**config.mk**
```make
export PLATFORM = ihp-sg13g2
export DESIGN_NAME = fp16_norm_round
export DESIGN_NICKNAME = d
export VERILOG_FILES = /design/src/rtl/fp16_pkg.sv /design/src/rtl/fp16_lzc.sv /design/src/rtl/fp16_norm_round.sv
export SDC_FILE = /design/constraint.sdc
export NUM_CORES = 1
export LEC_CHECK = 0
export ABC_AREA = 1
export BUFFER_PORTS_ARGS = -buffer_cell sg13g2_buf_2
export CAP_MARGIN = 20
export CORE_MARGIN = 17
export CORE_UTILIZATION = 35
export CTS_CLUSTER_SIZE = 6
export DETAILED_ROUTE_END_ITERATION = 16
export PLACE_DENSITY_LB_ADDON = 0.05
export SLEW_MARGIN = 20
export SYNTH_ARGS = -nofsm -noshare
export SYNTH_HDL_FRONTEND = slang
export SYNTH_SLANG_ARGS = --single-unit
export TNS_END_PERCENT = 50
```
**constraint.sdc**
```tcl
create_clock -name clk -period 3.53 [get_ports clk]
set_input_delay 0.5295 -clock clk [delete_from_list [all_inputs] [get_ports clk]]
set_output_delay 0.5295 -clock clk [all_outputs]
set_load 0.1 [all_outputs]
```
**src/rtl/fp16_pkg.sv**
```systemverilog
// Shared definitions for the half-precision adder datapath.
package fp16_pkg;

    localparam int unsigned EXP_W   = 5;
    localparam int unsigned FRAC_W  = 10;
    localparam int unsigned BIAS    = 15;
    localparam int unsigned EXP_MAX = 31;
    localparam int unsigned MAN_W   = FRAC_W + 5;

    // Bit positions inside the raw 15-bit mantissa
    localparam int unsigned CARRY_BIT  = 14;
    localparam int unsigned HIDDEN_BIT = 13;
    localparam int unsigned GUARD_BIT  = 2;
    localparam int unsigned ROUND_BIT  = 1;
    localparam int unsigned STICKY_BIT = 0;

    // Raw, unnormalised sum as produced by the adder stage
    typedef struct packed {
        logic             sign;
        logic [EXP_W-1:0] exp;
        logic [MAN_W-1:0] man;
    } raw_sum_t;

    typedef enum logic [1:0] {
        KindNorm,
        KindSpecial,
        KindZero
    } s1_kind_e;

    // Normalised value handed from stage 1 to stage 2; man is {hidden, frac, G, R, S}
    typedef struct packed {
        s1_kind_e         kind;
        logic             sign;
        logic             underflow;
        logic [EXP_W:0]   exp;
        logic [MAN_W-2:0] man;
    } s1_reg_t;

endpackage

```
**src/rtl/fp16_lzc.sv**
```systemverilog
// Combinational 14-bit leading-zero counter.
module fp16_lzc
    import fp16_pkg::*;
(
    input  logic [HIDDEN_BIT:0] data_i,
    output logic [3:0]          count_o,
    output logic                zero_o
);

    // Scan upward so the highest set bit makes the final assignment
    always_comb begin
        count_o = 4'd14;
        for (int i = 0; i <= int'(HIDDEN_BIT); i++) begin
            if (data_i[i]) begin
                count_o = 4'(int'(HIDDEN_BIT) - i);
            end
        end
    end

    assign zero_o = ~|data_i;

endmodule

```
**src/rtl/fp16_norm_round.sv**
```systemverilog
// Normalise, round-to-nearest-even and pack a raw binary16 sum (two-stage pipeline).
module fp16_norm_round
    import fp16_pkg::*;
(
    input  logic                    clk,
    input  logic                    rst_n,
    input  logic                    in_valid,
    output logic                    in_ready,
    input  logic                    in_sign,
    input  logic [EXP_W-1:0]        in_exp,
    input  logic [MAN_W-1:0]        in_man,
    output logic                    out_valid,
    input  logic                    out_ready,
    output logic [EXP_W+FRAC_W:0]   out_result,
    output logic                    out_overflow,
    output logic                    out_underflow,
    output logic                    out_inexact
);

    raw_sum_t raw;
    s1_reg_t  s1_d, s1_q;
    logic     s1_valid_q, s2_valid_q;
    logic     s1_adv, s2_adv;
    logic [3:0] lz;
    logic       lz_zero;
    logic [EXP_W:0] exp_sub;

    logic [EXP_W+FRAC_W:0] res_d, res_q;
    logic ovf_d, ovf_q, unf_d, unf_q, inx_d, inx_q;
    logic [FRAC_W+1:0] rnd_sum;
    logic              round_up;
    logic [EXP_W:0]    exp_fin;

    assign raw = {in_sign, in_exp, in_man};

    assign s2_adv   = !s2_valid_q || out_ready;
    assign s1_adv   = !s1_valid_q || s2_adv;
    assign in_ready = s1_adv;

    fp16_lzc u_lzc (
        .data_i  (raw.man[HIDDEN_BIT:0]),
        .count_o (lz),
        .zero_o  (lz_zero)
    );

    // Stage 1: classify and normalise; 6-bit exponent catches both wrap directions
    always_comb begin
        s1_d      = '0;
        s1_d.sign = raw.sign;
        exp_sub   = {1'b0, raw.exp} - {2'b00, lz};
        if (raw.exp == EXP_W'(EXP_MAX)) begin
            s1_d.kind = KindSpecial;
            s1_d.man  = raw.man[HIDDEN_BIT:0];
        end else if (!raw.man[CARRY_BIT] && lz_zero) begin
            s1_d.kind = KindZero;
        end else if (raw.man[CARRY_BIT]) begin
            s1_d.kind = KindNorm;
            s1_d.exp  = {1'b0, raw.exp} + 6'd1;
            // R and S both fall below the new guard, so they merge into sticky
            s1_d.man  = {raw.man[CARRY_BIT:GUARD_BIT], |raw.man[ROUND_BIT:STICKY_BIT]};
        end else if (exp_sub[EXP_W] || exp_sub == '0) begin
            s1_d.kind      = KindZero;
            s1_d.underflow = 1'b1;
        end else begin
            s1_d.kind = KindNorm;
            s1_d.exp  = exp_sub;
            s1_d.man  = raw.man[HIDDEN_BIT:0] << lz;
        end
    end

    // Stage 1 register
    always_ff @(posedge clk or negedge rst_n) begin
        if (!rst_n) begin
            s1_valid_q <= 1'b0;
            s1_q       <= '0;
        end else if (s1_adv) begin
            s1_valid_q <= in_valid;
            s1_q       <= s1_d;
        end
    end

    // Stage 2: round to nearest-even, detect overflow, pack
    always_comb begin
        res_d    = '0;
        ovf_d    = 1'b0;
        unf_d    = 1'b0;
        inx_d    = 1'b0;
        round_up = s1_q.man[GUARD_BIT] &
                   (s1_q.man[ROUND_BIT] | s1_q.man[STICKY_BIT] | s1_q.man[GUARD_BIT+1]);
        rnd_sum  = {1'b0, s1_q.man[HIDDEN_BIT:GUARD_BIT+1]} + {{(FRAC_W+1){1'b0}}, round_up};
        exp_fin  = s1_q.exp + {{EXP_W{1'b0}}, rnd_sum[FRAC_W+1]};
        unique case (s1_q.kind)
            KindSpecial: begin
                res_d = {s1_q.sign, EXP_W'(EXP_MAX), s1_q.man[HIDDEN_BIT-1:GUARD_BIT+1]};
            end
            KindZero: begin
                res_d = {s1_q.sign, {(EXP_W+FRAC_W){1'b0}}};
                unf_d = s1_q.underflow;
            end
            default: begin
                inx_d = |s1_q.man[GUARD_BIT:STICKY_BIT];
                if (exp_fin >= (EXP_W+1)'(EXP_MAX)) begin
                    res_d = {s1_q.sign, EXP_W'(EXP_MAX), {FRAC_W{1'b0}}};
                    ovf_d = 1'b1;
                    inx_d = 1'b1;
                end else begin
                    // On carry-out rnd_sum is 0x800, so the low bits are already zero
                    res_d = {s1_q.sign, exp_fin[EXP_W-1:0], rnd_sum[FRAC_W-1:0]};
                end
            end
        endcase
    end

    // Stage 2 / output register; holds while the consumer stalls
    always_ff @(posedge clk or negedge rst_n) begin
        if (!rst_n) begin
            s2_valid_q <= 1'b0;
            res_q      <= '0;
            ovf_q      <= 1'b0;
            unf_q      <= 1'b0;
            inx_q      <= 1'b0;
        end else if (s2_adv) begin
            s2_valid_q <= s1_valid_q;
            res_q      <= res_d;
            ovf_q      <= ovf_d;
            unf_q      <= unf_d;
            inx_q      <= inx_d;
        end
    end

    assign out_valid     = s2_valid_q;
    assign out_result    = res_q;
    assign out_overflow  = ovf_q;
    assign out_underflow = unf_q;
    assign out_inexact   = inx_q;

endmodule
```
Yosys cells after proc, flatten, opt, wreduce, memory -nomap -nowiden
Index checks and enable logic that the tools add are counted.
{ "word_totals": {"output_inout_bits": 21, "input_bits": 25, "reg_bits": 45, "word_cells": 68} }
{ "classes": {"shift": 1, "n_eq_ne": 3, "add_sub_neg": 4, "order_cmp": 1, "mux": 32, "bitwise_logic": 3, "n_reduce_logical": 13} }
{ "op_table": {"columns": ["cell", "n"], "rows": [
  ["$mux 20", 2],
  ["$mux 4", 8],
  ["$pmux 15 s2", 1],
  ["$mux 21", 1],
  ["$mux 15", 1],
  ["$mux 14", 1],
  ["$reduce_or 14->1", 1],
  ["$shl 14x4->14", 1],
  ["$add 11x1->12", 1],
  ["$mux 2", 6],
  ["$mux 3", 4],
  ["$mux 1", 7],
  ["$mux 7", 1],
  ["$add 5x1->6 const B", 1],
  ["$add 6x1->6", 1],
  ["$ge 6x5->1 const B", 1],
  ["$logic_not 6->1", 1],
  ["$sub 5x4->6", 1],
  ["$eq 5x5->1 const B", 1],
  ["$logic_not 1->1", 4],
  ["$reduce_or 2->1", 2],
  ["$logic_or 1x1->1", 3],
  ["$reduce_or 3->1", 1],
  ["$eq 2x1->1 const B", 1],
  ["4 further kinds", 5]
]} }

Logic depth before layout (Yosys ltp)
Gate-level depths: netlist of the first run.
{ "depth": {"word_depth": 21, "ltp_mapped": 27, "ltp_nobuf": 26} }

Cells and area by module
Synthesis of the first run repeated with hierarchy kept, for this count alone.
{ "hier_totals": {"cells_unflattened": 507, "area_unflattened_um2": 6073.8} }
{ "by_module_without_submodules": {"columns": ["module", "n_inst", "cells_per_inst", "seq_area_each_um2", "area_per_inst_um2"], "rows": [
  ["fp16_norm_round", 1, 466, 2155.5, 5709.1],
  ["fp16_lzc", 1, 41, 0.0, 364.7]
]} }

Worst setup path after synthesis of the first run
Ideal clock, no wire load.
{ "synth_path": {"kind": "in2reg", "startpoint": "input in_man[1]", "endpoint": "register s1_q[16] (netlist name)", "t_required_ns": 3.386, "path_buffers": 1, "slack_ns": 1.490, "t_arrival_ns": 1.896, "path_stages": 26, "setup_time_ns": 0.144, "path_cell_list": "inv_4 nand2_2 nand2_2 nand2_1 nand2_1 nand2_1 nand2_1 nand2_1 nand2_1 nand2_1 nand2_1 nand2_2 nand2_2 nand2_2 nand2_2 nand3_1 nand2_2 nand2_2 nand2_2 nor2_1 nor3_2 buf_8 nand2_1 nand2_1 nand2_1 o21ai_1"} }
{ "synth_via": {"elab_chain_len": 20, "word_cells_on_any_way": 23, "classes_between": "1 x add/sub; 17 x mux; 5 x reduce/logical"} }
{ "synth_rtl": {"columns": ["element", "line", "rtl"], "rows": [
  ["start, declared", "fp16_norm_round.sv:11", "input logic [MAN_W-1:0] in_man,"],
  ["$mux 2", "fp16_lzc.sv:14", "if (data_i[i]) begin"],
  ["$mux 3 (4 in series)", "fp16_lzc.sv:14", null],
  ["$mux 4 (8 in series)", "fp16_lzc.sv:14", null],
  ["$sub 5x4->6", "fp16_norm_round.sv:50", "exp_sub = {1'b0, raw.exp} - {2'b00, lz};"],
  ["$logic_not 6->1", "fp16_norm_round.sv:61", "end else if (exp_sub[EXP_W] || exp_sub == '0) begin"],
  ["$logic_or 1x1->1", "fp16_norm_round.sv:61", null],
  ["$mux 20", "fp16_norm_round.sv:61", null],
  ["$mux 20", "fp16_norm_round.sv:56", "end else if (raw.man[CARRY_BIT]) begin"],
  ["$mux 21 *", "fp16_norm_round.sv:54", "end else if (!raw.man[CARRY_BIT] && lz_zero) begin"],
  ["$mux 7 *", "fp16_norm_round.sv:51", "if (raw.exp == EXP_W'(EXP_MAX)) begin"],
  ["end signal, assigned", "fp16_norm_round.sv:75", "s1_q <= '0;"],
  ["end signal, assigned", "fp16_norm_round.sv:78", "s1_q <= s1_d;"],
  ["end, declared", "fp16_norm_round.sv:21", "s1_reg_t s1_d, s1_q;"]
]} }
Every way passes the cells marked *; elsewhere a longest branch is shown, timed or not.
A chain may end at the register's enable or synchronous reset.

Worst setup path in the final report of the first run
{ "layout_path": {"startpoint": "input in_man[0]", "endpoint": "register s1_q[2] (netlist name)"} }
{ "layout_via": {"elab_chain_len": 21, "word_cells_on_any_way": 25, "classes_between": "1 x add/sub; 1 x shift; 18 x mux; 5 x reduce/logical"} }
{ "layout_rtl": {"columns": ["element", "line"], "rows": [
  ["$mux 2 (2 in series)", "fp16_lzc.sv:14"],
  ["$mux 3 (4 in series)", "fp16_lzc.sv:14"],
  ["$mux 4 (8 in series)", "fp16_lzc.sv:14"],
  ["$sub 5x4->6", "fp16_norm_round.sv:50"],
  ["$logic_not 6->1", "fp16_norm_round.sv:61"],
  ["$logic_or 1x1->1", "fp16_norm_round.sv:61"],
  ["$mux 20", "fp16_norm_round.sv:61"],
  ["$mux 20", "fp16_norm_round.sv:56"],
  ["$mux 21 *", "fp16_norm_round.sv:54"],
  ["$mux 14 *", "fp16_norm_round.sv:51"]
]} }
Marked as above.

==> impl_metrics.yaml, run 1 <==
power:
  power_density_nw_per_um2: 214
  p_leak_nw: 649
  ir_drop_mv: 3.39
place:
  gp_congestion: 0.474
  dp_cells: 568
  placed_cell_area_sq_um: 6470
  io_buffers: 45
  hpwl_um: 10000
routing:
  drt-initial-drc-count: 170
  vias_per_cell: 5.78
  routed_wl_um: 12100
  remaining_drc_errors: 0
  antenna_left: 0
  num_vias: 3359
  wl_per_cell_um: 20.9
  wl_metal3_um: 5730
  drt-metal2-wl_um: 6040
  dr_wl_metal4_um: 334
  dr.pass1.iters: 4
timing:
  setup_violations: 0
  tightest_slew_ns: 0.248
  hold_violations: 0
  fin_crit_sh_pct: 67.2
  fmaxAchievable_mhz: 421
  drv_slew: 0
  drv_fanout: 0
  clock_skew_ns: 0.00534
  period_needed_ns: 2.37
  grt_setup_unrepaired: "no"
  setup_tns_ns: 0
  slew_headroom_pct: 90.1
synthesis:
  yosysSeqAreaShare_pct: 35.8
  yosys_most_used_dff: "dfrbpq_1"
  synthesis.nets: 538
  synth_area_leaders: "dfrbpq_1 (36%), nand2_1 (16%), a21oi_1 (7.4%)"
  synthDistinctLibCells: 30
  ys_ff_latch: 44
  synth_top_area_share_pct: 35.8
  synth_area_per_cell_sq_um: 11.7
  yosysWarnings: 1
  yosysTopAreaCell: "dfrbpq_1"
  netlist_instances: 513
  netlist_area_sq_um: 6030
cells_and_area:
  n_antenna_cell: 0
  layout.cells.non_filler: 581
  fin_area_sq_um: 6620
  layout_common_cells: "nand2_1 (136), inv_1 (72), a21oi_1 (49)"
  final_util_pct: 39.4
  fin_nets: 604
  drive_gt1_share_pct: 16.5
  n_fill_cell: 1148
  final_common_cell: "nand2_1"
  area_growth_syn_to_layout_pct: 9.81
critical_path:
  cp-end-kind: "register"
  cp_common_cell: "nand2_1"
  crit_family: "simple AND/OR/NAND/NOR gates"
  crit_slowest_cell: "buf_1"
  worst_ep_arrival_time_ns: 2.49
  required_ns: 3.65
  crit_type: "in -> reg"
  slowest_delay_ns: 0.20
  crit_chain: "buf_2 > nor2_1 > o21ai_1 > nand3_1 > nand3_1 > nand3_1 > nand2_2 > inv_2 > nand2_1 > nand2_2 > nand2_2 > nand2_1 > nand2_2 > nand2_1 > nand2_1 > nand2_1 > nor2_1 > nor3_2 > buf_1 > buf_1 > nand3_1 > nand2_1 > nand2_1 > nand2_1"
  start_kind: "input port"
  cp_max_fo: 8
  cp_num_buf_inv: 4
floorplanning:
  tapCellCount: 0
  dieArea_sq_um: 27300
  core_area_sq_um: 16800
  rows: 34
  io_pins: 46
  fp.dieW_um: 165
  initial_core_util_pct: 35.9
  die_h_um: 165
clocking:
  ctsHtreeMaxLevel: 3
  hold_buffers: 0
  cts_tree: "done"
  root_buffer: "buf_4"
  clkTransAtPathRegs_ns: 0.04
  post_cts_resized: 0
  numClockSinks: 44
  ctsLongestPathBuffers: 2
  cts_buffers: 9
  cts_setup_buffers: 0
  clkLatencyLatePin_ns: 0.24
grt:
  grt_pass1_wl_um: 20000
  antenna_found_initial: 0
  grt_max_degree: 9
  track_usage_pct: 6.35
  grt_overflow: 0
  grt_pass1_vias: 3490
job:
  cap_viol_max_count: 0
hold_path:
  worst_hold_path_type: "reg -> reg"
run_status:
  status: "finished clean"
==> worst paths after layout <==
kind | slack (ns) | from | depth (start not counted) | end
worst max-delay path | 1.16 | in_man[0] | 24 | s1_q[2]
worst min-delay path | 0.29 | s1_valid_q | 2 | out_valid
worst max register to register | 1.42 | s1_q[3] | 23 | out_inexact
worst min register to register | 0.29 | s1_valid_q | 2 | out_valid
max in group asynchronous | 2.34 | rst_n | 4 | s1_q[3]
min in group asynchronous | 0.51 | rst_n | 1 | out_result[12]
==> synthesized netlist by cell type, types with 2 or more instances <==
cell	count
nand2_1	136
inv_1	68
a21oi_1	49
dfrbpq_1	44
o21ai_1	42
nand3_1	33
nor2_1	26
buf_1	18
nand2_2	18
a22oi_1	16
nand4_1	12
nor2_2	8
inv_2	7
nor3_1	6
inv_4	4
nand2b_1	4
a21o_1	3
and2_1	3
nor2b_1	3
a21oi_2	2
buf_8	2
==> metrics by stage <==
step,worst slack (ns),total power [W],hold WS [ns]
6_report,1.16,0.00142,0.288
5_1_grt,0.882,0.00149,0.308
4_1_cts,1.17,0.00143,0.292
3_5_place_dp,0.935,0.00122,0.279
3_3_place_gp,0.920,0.00122,0.277
2_1_floorplan,1.49,0.00112,0.266
==> area by class of cell <==
| type | instances | area, sq um | area share (%) |
|---|---|---|---|
| Clock buffer | 9 | 131 | 1.97 |
| Timing Repair Buffer | 77 | 640 | 9.68 |
| Sequential cell | 44 | 2160 | 32.6 |
| Clock inverter | 4 | 21.8 | 0.329 |
| Inverter | 79 | 464 | 7.02 |
| Multi-Input combinational cell | 368 | 3210 | 48.4 |
==> flip-flops by register name (all words and copies together), names as in the netlist <==
name	flops
s1_q	23
out_result	16
out_inexact	1
out_overflow	1
out_underflow	1
out_valid	1
s1_valid_q	1
==> power by group <==
group          switching [W]  internal [W]  total [W]
combinational       0.000309      0.000108   0.000417
sequential         0.0000270      0.000764   0.000791
clock               0.000112     0.0000970   0.000210
total               0.000448      0.000969    0.00142
==> kinds of logic after synthesis <==
kind of cell | synth area share, %
XOR/XNOR | 0.482
flip-flops | 35.8
AND/OR/NAND/NOR | 35.0
AO/OA/AOI/OAI | 17.7
buffers and inverters | 11.0
==> worst reg2reg max path: stages, from the launching register on <==
cell and delay (ns):
dfrbpq_1 0.22, nand2_2 0.08, nor2_2 0.06, inv_2 0.04, nor2_2 0.05, inv_2 0.04, nor2_2 0.06, inv_2 0.04
nor2_2 0.05, inv_2 0.04, nor2_2 0.06, nand2_2 0.07, nor2_2 0.08, nand3_1 0.12, nor2b_2 0.09, nand2_2 0.08
nor2_2 0.09, nand3_1 0.12, nand2_1 0.08, nand2_2 0.12, buf_1 0.17, nand3_1 0.09, nand3_1 0.08, o21ai_1 0.04
==> metal layers <==
metal   track usage (%)  vias to the layer above  part of all wire, %
Metal4                0                        2                  2.8
Metal5                0                        -                 0.11
Metal1                -                     1824                    -
Metal2             15.7                     1469                   50
Metal3             10.3                       64                   47
Note: power is estimated with default switching activity, not from simulation.
==> run 2, diff against run 1 <==
Clock period 3.53 ns to 2.1 ns, I/O delays scaled along.
==> impl_metrics.yaml, run 2 (synthesis gave the netlist of run 1 again) <==
floorplanning:
  io_pins: 46
  core_area_sq_um: 16800
  die_h_um: 165
  rows: 34
  tapCellCount: 0
  fp.dieW_um: 165
  dieArea_sq_um: 27300
  initial_core_util_pct: 35.9
clocking:
  ctsLongestPathBuffers: 2
  clkTransAtPathRegs_ns: 0.05
  ctsHtreeMaxLevel: 3
  cts_buffers: 9
  clkLatencyLatePin_ns: 0.24
  hold_buffers: 0
  numClockSinks: 44
  cts_tree: "done"
  root_buffer: "buf_4"
routing:
  antenna_left: 0
  drt-initial-drc-count: 169
  dr_wl_metal4_um: 175
  vias_per_cell: 5.61
  drt-metal2-wl_um: 6810
  dr.pass1.iters: 4
  routed_wl_um: 13100
  num_vias: 3556
  remaining_drc_errors: 0
  wl_per_cell_um: 20.6
  wl_metal3_um: 6090
critical_path:
  worst_ep_arrival_time_ns: 2.05
  timing.reg2reg.setup_slack_ns: 0.16
  cp_max_fo: 8
  reg2reg_to: "out_inexact"
  cp-end-kind: "register"
  required_ns: 2.21
  reg2regPathDepth: 22
  rr_startpoint: "s1_q[2]"
  crit_type: "reg -> reg"
  crit_start: "s1_q[2]"
  start_kind: "register"
grt:
  track_usage_pct: 6.64
  grt_overflow: 0
  antenna_found_initial: 0
  grt_pass1_vias: 3732
  grt_pass1_wl_um: 21000
  grt_max_degree: 9
power:
  netSwitchingFraction_pct: 31.6
  clock_power_share_pct: 14.5
  p_int_w: 0.00167
  power.total_w: 0.00244
  switching_power_w: 0.000772
  ir_drop_mv: 8.64
  p_leak_nw: 614
  power_density_nw_per_um2: 339
  pwr-share-seq_pct: 54.6
  p_comb_share_pct: 30.8
cells_and_area:
  drive_gt1_share_pct: 17.8
  n_antenna_cell: 0
  final_util_pct: 42.9
  fin_nets: 657
  top_register: "s1_q"
  final_common_cell: "nand2_1"
  largest_reg_flops: 23
  area_growth_syn_to_layout_pct: 19.4
  fin_area_sq_um: 7200
  layout_common_cells: "nand2_1 (135), buf_1 (73), inv_1 (72)"
timing:
  setup_violations: 0
  setup_tns_ns: 0
  drv_slew: 0
  tightest_slew_ns: 0.370
  fmaxAchievable_mhz: 517
  period_needed_ns: 1.94
  hold_violations: 0
  slew_headroom_pct: 85.2
  fin_crit_sh_pct: 92.2
  drv_fanout: 0
  grt_setup_unrepaired: "yes"
  worst_slack_ns: 0.165
  clock_skew_ns: 0.00748
hold_path:
  hold_depth: 2
  min_to: "s1_valid_q"
  worst_hold_path_type: "in -> reg"
  min-delay-start: "in_valid"
place:
  gp_congestion: 0.474
  hpwl_um: 10600
  pre_cts_slack_ns: -0.0208
  io_buffers: 45
  placed_cell_area_sq_um: 6890
job:
  cap_viol_max_count: 0
run_status:
  status: "finished clean"
==> run 2: changes by cell type in the layout (fill, tap and decap cells not counted), sizes merged <==
cell and delta:
buf +53
==> run 2: routing by layer <==
metal | GRT usage (%) | share of wire, % | up-vias
Metal5 | 0 | 0.092 | -
Metal4 | 0 | 1.3 | 2
Metal3 | 11.2 | 47 | 46
Metal2 | 15.8 | 52 | 1578
Metal1 | - | - | 1930
==> run 2: worst max-delay path: stages (launching register included) <==
cell	delay [ns]
dfrbpq_2	0.20
nand2_2	0.06
nor2_2	0.06
inv_2	0.04
nor2_2	0.05
inv_2	0.04
nor2_2	0.05
inv_2	0.04
nor2_2	0.06
inv_2	0.04
nor2_2	0.06
nand2_2	0.07
nor2_2	0.08
nand3_1	0.12
nor2b_2	0.10
nand2_2	0.08
nor2_2	0.10
nand3_1	0.11
nand2_1	0.06
nand2_2	0.14
nand3_1	0.11
nand3_1	0.08
o21ai_1	0.05
==> run 2: worst max-delay path by stage <==
stage / end / cells after the start
4_1_cts: out_result[0] / 22
3_5_place_dp: s1_q[12] / 26
2_1_floorplan: s1_q[16] / 26
3_3_place_gp: s1_q[12] / 25
5_1_grt: out_inexact / 22
6_report: out_inexact / 22
==> run 2: through the flow <==
stage	std cells	hold slack (ns)
2_1_floorplan	513	0.266
3_3_place_gp	603	0.276
3_5_place_dp	603	0.275
4_1_cts	616	0.222
5_1_grt	634	0.208
6_report	634	0.229
==> run 2: power groups by stage <==
stage / Sequential (W) / Combinational, W / Clock [W]
final: 0.00133 / 0.000752 / 0.000355
after global routing: 0.00134 / 0.000824 / 0.000397
after CTS: 0.00133 / 0.000753 / 0.000364
after detailed placement: 0.00134 / 0.000751 / 0
after global placement: 0.00134 / 0.000752 / 0
after floorplan: 0.00159 / 0.000292 / 0
==> run 2: area by class of cell <==
type	instances	area [sq um]
multi-input combinational	368	3220
clock buffer	9	131
clock inverter	4	21.8
sequential	44	2160
timing repair buffer	130	1210
inverter	79	464
fill	1155	9580
==> run 2: repair_timing <==
| item | 4_1_cts | 5_1_grt |
|---|---|---|
| endpoints found under the setup margin | 0 | 13 |
| setup buffers | 0 | 18 |
| resized for setup | 0 | 6 |
==> run 3, diff against run 2 <==
Settings changed: RECOVER_POWER set to 50.
==> impl_metrics.yaml, run 3 (synthesis gave the netlist of run 1 again) <==
run_status:
  status: "finished clean"
critical_path:
  timing.reg2reg.setup_slack_ns: 0.16
  crit_type: "reg -> reg"
  required_ns: 2.21
  reg2regPathDepth: 22
  cp_max_fo: 8
  reg2reg_to: "out_inexact"
  start_kind: "register"
  cp-end-kind: "register"
  worst_ep_arrival_time_ns: 2.05
  rr_startpoint: "s1_q[2]"
hold_path:
  worst_hold_path_type: "in -> reg"
  min-delay-start: "in_valid"
  min_to: "s1_valid_q"
  hold_depth: 2
floorplanning:
  initial_core_util_pct: 35.9
  core_area_sq_um: 16800
  tapCellCount: 0
  rows: 34
  dieArea_sq_um: 27300
  io_pins: 46
  fp.dieW_um: 165
  die_h_um: 165
timing:
  tightest_slew_ns: 0.420
  clock_skew_ns: 0.00749
  setup_violations: 0
  hold_ws_ns: 0.229
  slew_headroom_pct: 83.3
  drv_slew: 0
  hold_violations: 0
  period_needed_ns: 1.94
  fin_crit_sh_pct: 92.2
  worst_slack_ns: 0.165
  drv_fanout: 0
  fmaxAchievable_mhz: 517
  grt_setup_unrepaired: "yes"
routing:
  routed_wl_um: 13100
  dr.pass1.iters: 4
  remaining_drc_errors: 0
  vias_per_cell: 5.61
  wl_per_cell_um: 20.6
  num_vias: 3554
  drt-initial-drc-count: 169
  antenna_left: 0
clocking:
  clkTransAtPathRegs_ns: 0.05
  cts_tree: "done"
  numClockSinks: 44
  hold_buffers: 0
  clkLatencyLatePin_ns: 0.24
  ctsHtreeMaxLevel: 3
  cts_buffers: 9
  root_buffer: "buf_4"
  ctsLongestPathBuffers: 2
grt:
  grt_use_metal2_pct: 15.8
  grt_pass1_vias: 3732
  grt_overflow: 0
  track_usage_pct: 6.64
  antenna_found_initial: 0
  grt_busiest_layer: "Metal2"
  grt_max_degree: 9
  grt_pass1_wl_um: 21000
  grt_use_metal4_pct: 0
  globalRoutemetal3Util_pct: 11.2
cells_and_area:
  fin_nets: 657
  layout_common_cells: "nand2_1 (135), buf_1 (79), inv_1 (72)"
  largest_reg_flops: 23
  drive_gt1_share_pct: 16.9
  layout.cells.non_filler: 634
  n_antenna_cell: 0
  final_common_cell: "nand2_1"
  final_util_pct: 42.8
  area_growth_syn_to_layout_pct: 19.3
  top_register: "s1_q"
power:
  p_leak_nw: 614
  power.total_w: 0.00244
  ir_drop_mv: 8.65
  power_density_nw_per_um2: 339
place:
  io_buffers: 45
  pre_cts_slack_ns: -0.0208
  dp_cells: 603
  hpwl_um: 10600
  gp_congestion: 0.474
job:
  cap_viol_max_count: 0
==> run 3: cell count changes in the layout (fill, tap and decap cells not counted) <==
cell	delta
buf_2	-6
buf_1	+6
==> run 3: worst max path at each step <==
stage	start	endpoint	slack, ns	cells after the start
finish	s1_q[2]	out_inexact	0.16	22
global route	s1_q[3]	out_inexact	-0.02	22
CTS	s1_q[2]	out_result[0]	0.1	22
detailed placement	in_man[1]	s1_q[12]	-0.02	26
global placement	in_man[1]	s1_q[12]	-0.05	25
floorplan	in_man[1]	s1_q[16]	0.27	26
==> run 3: what timing repair did <==
action                     4_1_cts  5_1_grt
setup buffers                    0       18
setup endpoints to repair        0       13
gates resized for setup          0        6
==> run 3: routing by layer <==
layer	wire length (um)	share of wire, %
Metal3	6090	47
Metal5	12	0.092
Metal2	6810	52
Metal4	175	1.3
==> run 3: cell type report <==
cell class	instances	area, sq um
clock buffer	9	131
clock inverter	4	21.8
fill	1158	9590
inverter	79	464
multi-input combinational	368	3220
sequential	44	2160
timing repair buffer	130	1200
==> run 3: report_power, final <==
group | switching (W) | total (W) | internal, W
Combinational | 0.000534 | 0.000748 | 0.000214
Sequential | 0.0000460 | 0.00133 | 0.00129
Clock | 0.000191 | 0.000355 | 0.000163
==> run 3: per-stage QoR <==
stage | setup TNS [ns] | instance area [sq um]
global route | -0.0257 | 7190
detailed placement | -0.0208 | 6890
global placement | -0.0676 | 6890
finish | 0 | 7190
CTS | 0 | 7040
floorplan | 0 | 6030
==> run 3: critical path: stages, from the launching register on <==
cell and delay (ns):
dfrbpq_2 0.20, nand2_2 0.06, nor2_2 0.06, inv_2 0.04
nor2_2 0.05, inv_2 0.04, nor2_2 0.05, inv_2 0.04
nor2_2 0.06, inv_2 0.04, nor2_2 0.06, nand2_2 0.07
nor2_2 0.08, nand3_1 0.12, nor2b_2 0.10, nand2_2 0.08
nor2_2 0.10, nand3_1 0.11, nand2_1 0.06, nand2_2 0.14
nand3_1 0.11, nand3_1 0.08, o21ai_1 0.05
